**src/rtl/alu_status_wb.sv**
```systemverilog
// Writeback/status stage after the ALU: registers one op, owns the flags, resolves flow ops.
// Optional macro ALU_STATUS_WB_BRANCH_COUNT_EN adds a saturating taken-branch counter.
module alu_status_wb #(
  parameter int               WIDTH       = 20,
  parameter logic [WIDTH-1:0] TRAP_VECTOR = '0
) (
  input  logic             clk,
  input  logic             rst_n,
  input  logic             in_valid,
  output logic             in_ready,
  input  logic [3:0]       in_op,
  input  logic [WIDTH-1:0] in_result,
  input  logic             in_carry,
  input  logic [WIDTH-1:0] in_target,
  input  logic [2:0]       in_sr,
  input  logic             trap_clear,
  output logic             out_valid,
  input  logic             out_ready,
  output logic [WIDTH-1:0] out_result,
  output logic             out_wr_en,
  output logic             branch_taken,
  output logic [WIDTH-1:0] branch_target,
  output logic [3:0]       status
`ifdef ALU_STATUS_WB_BRANCH_COUNT_EN
  ,
  output logic [15:0]      branch_count
`endif
);

  localparam logic [3:0] OP_TRAP   = 4'd1;
  localparam logic [3:0] OP_JMP    = 4'd2;
  localparam logic [3:0] OP_JZ     = 4'd3;
  localparam logic [3:0] OP_JS     = 4'd4;
  localparam logic [3:0] OP_JZS    = 4'd5;
  localparam logic [3:0] OP_LSR    = 4'd6;
  localparam logic [3:0] OP_XSR    = 4'd7;
  localparam logic [3:0] OP_ALU    = 4'd8;
  localparam logic [3:0] OP_ALU_NF = 4'd9;

  typedef enum logic {RUN, TRAPPED} state_t;

  function automatic logic [15:0] sat_inc16(input logic [15:0] v);
    return (v == 16'hFFFF) ? v : v + 16'd1;
  endfunction

  state_t                  state;
  logic                    zero_f, sign_f, carry_f;
  logic                    vld_p1;
  logic [WIDTH-1:0]        result_p1;
  logic                    wr_en_p1;
  logic                    taken_p1;
  logic [WIDTH-1:0]        target_p1;

  logic                    accept;
  logic                    taken_c;
  logic                    wr_en_c;
  logic [WIDTH-1:0]        result_c;
  logic [WIDTH-1:0]        target_c;
  logic signed [WIDTH-1:0] result_s;

  assign in_ready = (state == RUN) && (!vld_p1 || out_ready);
  assign accept   = in_valid && in_ready;
  assign result_s = in_result;

  // Stage 0: decode the incoming op against the flags as they stand before this edge
  always_comb begin
    taken_c  = 1'b0;
    wr_en_c  = 1'b0;
    result_c = '0;
    target_c = '0;
    case (in_op)
      OP_TRAP: begin
        taken_c  = 1'b1;
        target_c = TRAP_VECTOR;
      end
      OP_JMP:  taken_c = 1'b1;
      OP_JZ:   taken_c = zero_f;
      OP_JS:   taken_c = sign_f;
      OP_JZS:  taken_c = zero_f | sign_f;
      OP_ALU, OP_ALU_NF: begin
        wr_en_c  = 1'b1;
        result_c = in_result;
      end
      default: ;
    endcase
    if (taken_c && in_op != OP_TRAP)
      target_c = in_target;
  end

  // Stage 1: output register, status register and trap state
  always_ff @(posedge clk) begin
    if (!rst_n) begin
      state     <= RUN;
      zero_f    <= 1'b0;
      sign_f    <= 1'b0;
      carry_f   <= 1'b0;
      vld_p1    <= 1'b0;
      result_p1 <= '0;
      wr_en_p1  <= 1'b0;
      taken_p1  <= 1'b0;
      target_p1 <= '0;
    end else begin
      if (accept) begin
        vld_p1    <= 1'b1;
        result_p1 <= result_c;
        wr_en_p1  <= wr_en_c;
        taken_p1  <= taken_c;
        target_p1 <= target_c;
      end else if (out_ready) begin
        vld_p1 <= 1'b0;
      end

      if (accept) begin
        case (in_op)
          OP_ALU: begin
            zero_f  <= (in_result == '0);
            sign_f  <= (result_s < 0);
            carry_f <= in_carry;
          end
          OP_LSR: {sign_f, carry_f, zero_f} <= in_sr;
          OP_XSR: {sign_f, carry_f, zero_f} <= {sign_f, carry_f, zero_f} ^ in_sr;
          default: ;
        endcase
      end

      case (state)
        RUN:     if (accept && in_op == OP_TRAP) state <= TRAPPED;
        TRAPPED: if (trap_clear) state <= RUN;
        default: state <= RUN;
      endcase
    end
  end

`ifdef ALU_STATUS_WB_BRANCH_COUNT_EN
  always_ff @(posedge clk) begin
    if (!rst_n)
      branch_count <= 16'd0;
    else if (accept && taken_c)
      branch_count <= sat_inc16(branch_count);
  end
`endif

  assign out_valid     = vld_p1;
  assign out_result    = result_p1;
  assign out_wr_en     = wr_en_p1;
  assign branch_taken  = taken_p1;
  assign branch_target = target_p1;
  assign status        = {state == TRAPPED, sign_f, carry_f, zero_f};

endmodule

```
**config.mk**
```make
export PLATFORM = asap7
export DESIGN_NAME = alu_status_wb
export DESIGN_NICKNAME = d
export VERILOG_FILES = /design/src/rtl/alu_status_wb.sv
export SDC_FILE = /design/constraint.sdc
export NUM_CORES = 1
export LEC_CHECK = 0
export ABC_AREA = 0
export BUFFER_PORTS_ARGS = -buffer_cell BUFx4_ASAP7_75t_R
export CORE_MARGIN = 0.75
export CORE_UTILIZATION = 54
export CORNER = BC
export CTS_BUF_LIST = BUFx4_ASAP7_75t_R BUFx8_ASAP7_75t_R
export DETAILED_ROUTE_END_ITERATION = 10
export GPL_ROUTABILITY_DRIVEN = 0
export PLACE_DENSITY = 0.88
export SETUP_SLACK_MARGIN = 40.0
export SLEW_MARGIN = 20
export SYNTH_ARGS = -nofsm -noshare
export SYNTH_HDL_FRONTEND = slang
export SYNTH_SLANG_ARGS = --single-unit
```
**constraint.sdc**
```tcl
# times in ps, capacitances in fF
create_clock -name clk -period 460 [get_ports clk]
set_input_delay 138 -clock clk [delete_from_list [all_inputs] [get_ports clk]]
set_output_delay 138 -clock clk [all_outputs]
set_load 0.5 [all_outputs]
```
==> results of run 1 <==
==> through the flow <==
stage          area, um^2  std cells  utilization  hold WS (ps)
2_1_floorplan        30.7        245            -          47.2
3_3_place_gp         40.8        379        0.745          48.4
3_5_place_dp         40.8        379        0.745          48.6
4_1_cts              41.5        386        0.758          48.9
5_1_grt              41.5        386        0.758          50.1
6_report             41.5        386        0.758          48.6
==> area by class of cell <==
class | instances | share of cell area
sequential | 47 | 0.331
multi-input combinational | 128 | 0.315
timing repair buffer | 101 | 0.248
inverter | 49 | 0.0520
tap | 54 | 0.0380
clock buffer | 6 | 0.0148
clock inverter | 1 | 0.00176
==> worst max-delay path: cells and delay by family <==
kind	cells	cell delay, ps
compound gates	1	20
buf+inv	2	36
==> report_power, final <==
group | internal (uW) | total, uW | switching, uW
sequential | 158 | 160 | 1.46
clock | 32.5 | 80.3 | 47.8
combinational | 29.3 | 50.2 | 20.9
total | 220 | 290 | 70.2
==> routing by layer <==
| metal | vias to the layer above | track usage | part of all wire |
|---|---|---|---|
| M1 | 994 | - | - |
| M2 | 1263 | 0.215 | 0.38 |
| M3 | 186 | 0.187 | 0.45 |
| M4 | 54 | 0.0412 | 0.11 |
| M5 | 0 | 0.0383 | 0.052 |
| M6 | 0 | 0 | 0 |
| M7 | - | 0 | 0 |
==> how the worst max path moves through the flow <==
stage	startpoint	endpoint	slack, ps	cells after the start
after global placement	out_ready	in_ready	128	3
after detailed placement	out_ready	in_ready	127	3
after floorplan	out_ready	in_ready	156	2
final	out_ready	in_ready	127	3
after global routing	out_ready	in_ready	126	3
after CTS	out_ready	in_ready	127	3
==> cells in the mapped netlist <==
library cell and n:
INVx1 48, DFFHQNx1 47, AO21x1 24, AND3x1 23, AND2x2 22, AO32x2 20, BUFx2 15, OA21x2 10
OR4x1 5, OA211x2 4, BUFx3 3, BUFx6f 3, NAND2x1 3, NOR2x1 3, OAI21x1 2, OR2x2 2
OR5x1 2, AND2x4 1, AND5x2 1, AO32x1 1, AOI211x1 1, AOI21x1 1, AOI22x1 1, INVx2 1
OAI22x1 1, OR3x1 1
==> state kept, by name, indices dropped and copies added, names as in the netlist <==
signal and cells:
branch_target 20, out_result 20, branch_taken 1, carry_f 1, out_valid 1, out_wr_en 1, sign_f 1, state 1
zero_f 1
==> logic make-up after synthesis <==
logic type / count (synthesis) / share of synthesized area
buffers and inverters: 70 / 0.129
AO/OA/AOI/OAI: 65 / 0.233
flip-flops: 47 / 0.446
AND/OR/NAND/NOR: 63 / 0.192
==> flow_metrics.env, run 1 <==
export IMPL_final_cell_mix="BUFx4 (106), INVx1 (48), DFFHQNx1 (47)"
export IMPL_slowest_delay_ps=20
export IMPL_period_needed_ps=333
export IMPL_synth_warnings=1
export IMPL_hold_depth=2
export IMPL_worstSetupPathType="input port to primary output"
export IMPL_cts_resized=0
export IMPL_min_delay_worst_endpoint="branch_target[7]$_SDFFE_PN0P_"
export IMPL_leakage_uw=0.0283
export IMPL_worst_pin_slew_ps=139
export IMPL_cts_made_buffers=5
export IMPL_die_width_um=9.04
export IMPL_maxSlewViolCount=0
export IMPL_dr_total_vias=2497
export IMPL_antenna_left=0
export IMPL_p_total_uw=290
export IMPL_clock_sinks=47
export IMPL_portBuffers=100
export IMPL_endpoint_kind="primary output"
export IMPL_register_area_um2=13.7
export IMPL_clock_latency_ps=42
export IMPL_place_ws_ps=127
export IMPL_cp_data_arrival_time_ps=195
export IMPL_synth_cell_type_count=26
export IMPL_ys_ff_latch=47
export IMPL_ios=101
export IMPL_relSlewSlack=0.566
export IMPL_fin_crit_sh=0.724
export IMPL_hold_viol=0
export IMPL_grt_max_degree=50
export IMPL_crit_chain="BUFx4 > OA21x2 > BUFx4"
export IMPL_crit_fanout=3
export IMPL_nNetsFinal=385
export IMPL_grt_pass1_wl_mm=1.02
export IMPL_syn_to_final_growth_pct=35.0
export IMPL_timing_final_ws_setup_ps=127
export IMPL_tritoncts="built"
export IMPL_setup_viol=0
export IMPL_rsz0062_at_grt="false"
export IMPL_cellPowerDensity_nw_per_um2=7000
export IMPL_rr_endpoint="branch_taken$_SDFFE_PN0P_"
export IMPL_r2r_slack_ps=251
export IMPL_die_h_um=9.04
export IMPL_gr_usage_all_layers=0.0983
export IMPL_wire_per_inst_um=1.65
export IMPL_drc=0
export IMPL_crit_top_cell="BUFx4"
export IMPL_status="finished clean"
export IMPL_seq_area_frac_synth=0.446
export IMPL_wirelength_um=635
export IMPL_vias_per_cell=6.47
export IMPL_ctsHoldBuffers=0
export IMPL_synth_area_leaders="DFFHQNx1 (45%), AO32x2 (8.5%), AO21x1 (6.8%), INVx1 (6.8%), AND3x1 (6.6%)"
export IMPL_clk_pin_slew_ps=19
export IMPL_clock_skew_ps=2.52
export IMPL_reg2regPathDepth=5
export IMPL_antennaDiodeCount=0
export IMPL_synth_cell_area_um2=30.7
export IMPL_hpwl_um=470
export IMPL_multi_input_area_um2=13.0
export IMPL_wl_m2_um=242
export IMPL_netlist_area_leader_share=0.446
export IMPL_grt_pass1_vias=2417
export IMPL_layout_commonest_cell="BUFx4"
export IMPL_root_buffer="BUFx4"
export IMPL_fillers=283
export IMPL_core_area_um2=54.7
export IMPL_ir_drop_uv=1510
export IMPL_drt_iter0_drc=52
export IMPL_worstHoldStart="branch_target[7]$_SDFFE_PN0P_"
export IMPL_postCtsSetupBuffers=0
export IMPL_worstSetupStartpointType="input port"
export IMPL_num_rows=27
export IMPL_hp_class="flip-flop to flip-flop"
export IMPL_cts_buffer_depth=2
export IMPL_syn_area_per_cell_um2=0.125
export IMPL_cts_htree_levels=2
export IMPL_setup_tns_ps=0
export IMPL_drive_above_1_share=0.509
export IMPL_cap_violations=0
export IMPL_required_ps=322
export IMPL_dr_wl_m3_um=287
export IMPL_die_area_um2=81.7
export IMPL_r2r_start="out_valid$_SDFFE_PN0P_"
export IMPL_slowest_stage="OA21x2"
export IMPL_firstDrtPassIters=2
export IMPL_synth_area_leader_cell="DFFHQNx1"
export IMPL_initial_core_util=0.561
export IMPL_route_m4_wl_um=73
export IMPL_synthesis_nets=298
export IMPL_syn_inst=245
export IMPL_clock_fmax_ghz=3.00
export IMPL_gr_total_overflow=0
No activity file was read; power rests on OpenSTA's default activity.
==> inputs of run 2 (changes only) <==
--- a/config.mk
+++ b/config.mk
@@ -5,15 +5,15 @@
 export SDC_FILE = /design/constraint.sdc
 export NUM_CORES = 1
 export LEC_CHECK = 0
-export ABC_AREA = 0
+export ABC_AREA = 1
 export BUFFER_PORTS_ARGS = -buffer_cell BUFx4_ASAP7_75t_R
 export CORE_MARGIN = 0.75
-export CORE_UTILIZATION = 54
+export CORE_UTILIZATION = 48
 export CORNER = BC
 export CTS_BUF_LIST = BUFx4_ASAP7_75t_R BUFx8_ASAP7_75t_R
 export DETAILED_ROUTE_END_ITERATION = 10
 export GPL_ROUTABILITY_DRIVEN = 0
-export PLACE_DENSITY = 0.88
+export PLACE_DENSITY = 0.79
 export SETUP_SLACK_MARGIN = 40.0
 export SLEW_MARGIN = 20
 export SYNTH_ARGS = -nofsm -noshare
==> constraint.sdc (replaced) <==
# times in ps, capacitances in fF
create_clock -name clk -period 297 [get_ports clk]
set_input_delay 89.1 -clock clk [delete_from_list [all_inputs] [get_ports clk]]
set_output_delay 89.1 -clock clk [all_outputs]
set_load 0.5 [all_outputs]
==> flow_metrics.env, run 2 <==
export IMPL_clock_fmax_ghz=4.22
export IMPL_hold_viol=0
export IMPL_clock_sinks=47
export IMPL_dr_total_vias=2892
export IMPL_portBuffers=100
export IMPL_syn_area_per_cell_um2=0.110
export IMPL_drc=0
export IMPL_crit_fanout=2
export IMPL_vias_per_cell=5.56
export IMPL_synth_area_leaders="DFFHQNx1 (34%), NOR2x1 (14%), NAND2x1 (12%), INVx1 (8.7%), AOI21x1 (7.6%)"
export IMPL_status="finished clean"
export IMPL_ir_drop_uv=3280
export IMPL_yosysMostFrequentCell="INVx1"
export IMPL_hpwl_um=576
export IMPL_period_needed_ps=237
export IMPL_gr_total_overflow=0
export IMPL_seq_area_frac_synth=0.342
export IMPL_initial_core_util=0.493
export IMPL_cts_made_buffers=5
export IMPL_endpoint_kind="primary output"
export IMPL_grt_max_degree=24
export IMPL_postCtsSetupBuffers=0
export IMPL_root_buffer="BUFx4"
export IMPL_worst_path_buf_inv=3
export IMPL_slowest_stage="BUFx4"
export IMPL_cap_violations=0
export IMPL_drive_above_1_share=0.333
export IMPL_leakage_uw=0.0332
export IMPL_synth_warnings=1
export IMPL_synth_cell_area_um2=40.1
export IMPL_die_width_um=10.6
export IMPL_worstSetupPathType="input port to primary output"
export IMPL_rsz0062_at_grt="false"
export IMPL_wire_per_inst_um=1.39
export IMPL_relSlewSlack=0.704
export IMPL_cp_data_arrival_time_ps=148
export IMPL_crit_chain="BUFx4 > OAI21x1 > INVx1 > BUFx4"
export IMPL_antennaDiodeCount=0
export IMPL_slowest_delay_ps=18
export IMPL_die_area_um2=113
export IMPL_yosys_most_used_dff="DFFHQNx1"
export IMPL_worstSetupStartpointType="input port"
export IMPL_cts_htree_levels=2
export IMPL_worst_pin_slew_ps=94.7
export IMPL_hp_class="flip-flop to flip-flop"
export IMPL_final_cell_area_um2=51.3
export IMPL_post_dp_cell_area_um2=50.5
export IMPL_ys_ff_latch=47
export IMPL_netlist_area_leader_share=0.342
export IMPL_synthesis_nets=416
export IMPL_synthArstFlopShare=0
export IMPL_syn_inst=363
export IMPL_drt_iter0_drc=27
export IMPL_cts_buffer_depth=2
export IMPL_tritoncts="built"
export IMPL_setup_viol=0
export IMPL_num_rows=33
export IMPL_crit_top_cell="BUFx4"
export IMPL_cellPowerDensity_nw_per_um2=9310
export IMPL_clock_skew_ps=3.01
export IMPL_final_cell_mix="BUFx4 (105), INVx1 (80), NOR2x1 (65)"
export IMPL_layout_commonest_cell="BUFx4"
export IMPL_synth_area_leader_cell="DFFHQNx1"
export IMPL_synth_cell_type_count=25
export IMPL_required_ps=208
export IMPL_maxSlewViolCount=0
export IMPL_ctsHoldBuffers=0
export IMPL_core_area_um2=81.3
export IMPL_r2r_slack_ps=106
export IMPL_ys_top_cells_by_count="INVx1 (80), NOR2x1 (65), NAND2x1 (53)"
export IMPL_cp_top_family="buffers and inverters"
export IMPL_antenna_left=0
export IMPL_grt_pass1_vias=2930
export IMPL_gr_usage_all_layers=0.0815
export IMPL_grt_pass1_wl_mm=1.20
export IMPL_ios=101
export IMPL_nNetsFinal=506
export IMPL_setup_tns_ps=0
export IMPL_syn_to_final_growth_pct=28.0
export IMPL_wirelength_um=722
export IMPL_clock_latency_ps=43
export IMPL_clk_pin_slew_ps=21
export IMPL_die_h_um=10.6
export IMPL_fin_crit_sh=0.797
export IMPL_firstDrtPassIters=2
export IMPL_cts_resized=0
run 2: cell types whose count changed in the layout (fill, tap and decap cells not counted), moves of 4 or more:
cell | before | now
AOI21x1 | 1 | 26
OA211x2 | 4 | 0
AO21x1 | 24 | 3
AND2x2 | 22 | 2
OR4x1 | 5 | 0
OA21x2 | 10 | 22
NOR2x1 | 3 | 65
AO32x2 | 20 | 0
INVx1 | 48 | 80
OAI21x1 | 2 | 6
AND3x1 | 23 | 19
NAND2x1 | 3 | 53
run 2: report_power, final:
| group | leakage [uW] | switching (uW) | internal [uW] |
|---|---|---|---|
| logic | 0.0249 | 52.9 | 48.1 |
| registers | 0.00774 | 2.93 | 244 |
| clock network | 0.000544 | 83.3 | 46.5 |
run 2: layout make-up:
cell class | instances | area, um^2
well taps | 66 | 1.92
clock buffers | 5 | 0.510
clock inverters | 3 | 0.233
repair buffers | 105 | 10.7
multi-input cells | 209 | 20.4
inverters | 85 | 3.82
fillers | 489 | 30.0
flip-flops and latches | 47 | 13.7
run 2: stage by stage:
step	utilization	instances	setup WS, ps	hold slack [ps]	total power [uW]
floorplan	-	363	92.9	44.2	322
global placement	0.622	512	52.0	45.6	357
detailed placement	0.622	512	45.7	46.6	358
CTS	0.631	520	59.8	47.0	481
global route	0.631	520	58.6	48.9	491
finish	0.631	520	60.2	47.0	478
run 2: cell families (layout without fill, tap and decap cells):
family                 after synthesis  count (layout)  synth area share
AO/OA/AOI/OAI                       58              58             0.159
AND/OR/NAND/NOR                    151             151             0.350
flip-flops                          47              47             0.342
buffers and inverters              107             198             0.149
run 2: per-layer routing:
metal | GRT usage | share of wire | wire length [um] | vias to the layer above
M7 | 0 | 0 | 0 | -
M6 | 0 | 0 | 0 | 0
M5 | 0.0383 | 0.075 | 54 | 0
M4 | 0.0285 | 0.082 | 59 | 64
M3 | 0.158 | 0.46 | 329 | 155
M2 | 0.175 | 0.39 | 279 | 1429
M1 | - | - | - | 1244
run 2: final timing paths:
path	endpoint	from	cells past startpoint
setup / recovery	in_ready	out_ready	4
hold / removal	carry_f$_SDFFE_PN0P_	carry_f$_SDFFE_PN0P_	3
setup reg to reg	out_result[1]$_SDFFE_PN0P_	out_valid$_SDFFE_PN0P_	6
hold reg to reg	carry_f$_SDFFE_PN0P_	carry_f$_SDFFE_PN0P_	3
run 2: tightest hold or removal path, delay by kind of cell (launching register included):
family / cells / cell delay [ps]
flops: 1 / 37
compound gates: 2 / 13
buf+inv: 1 / 10
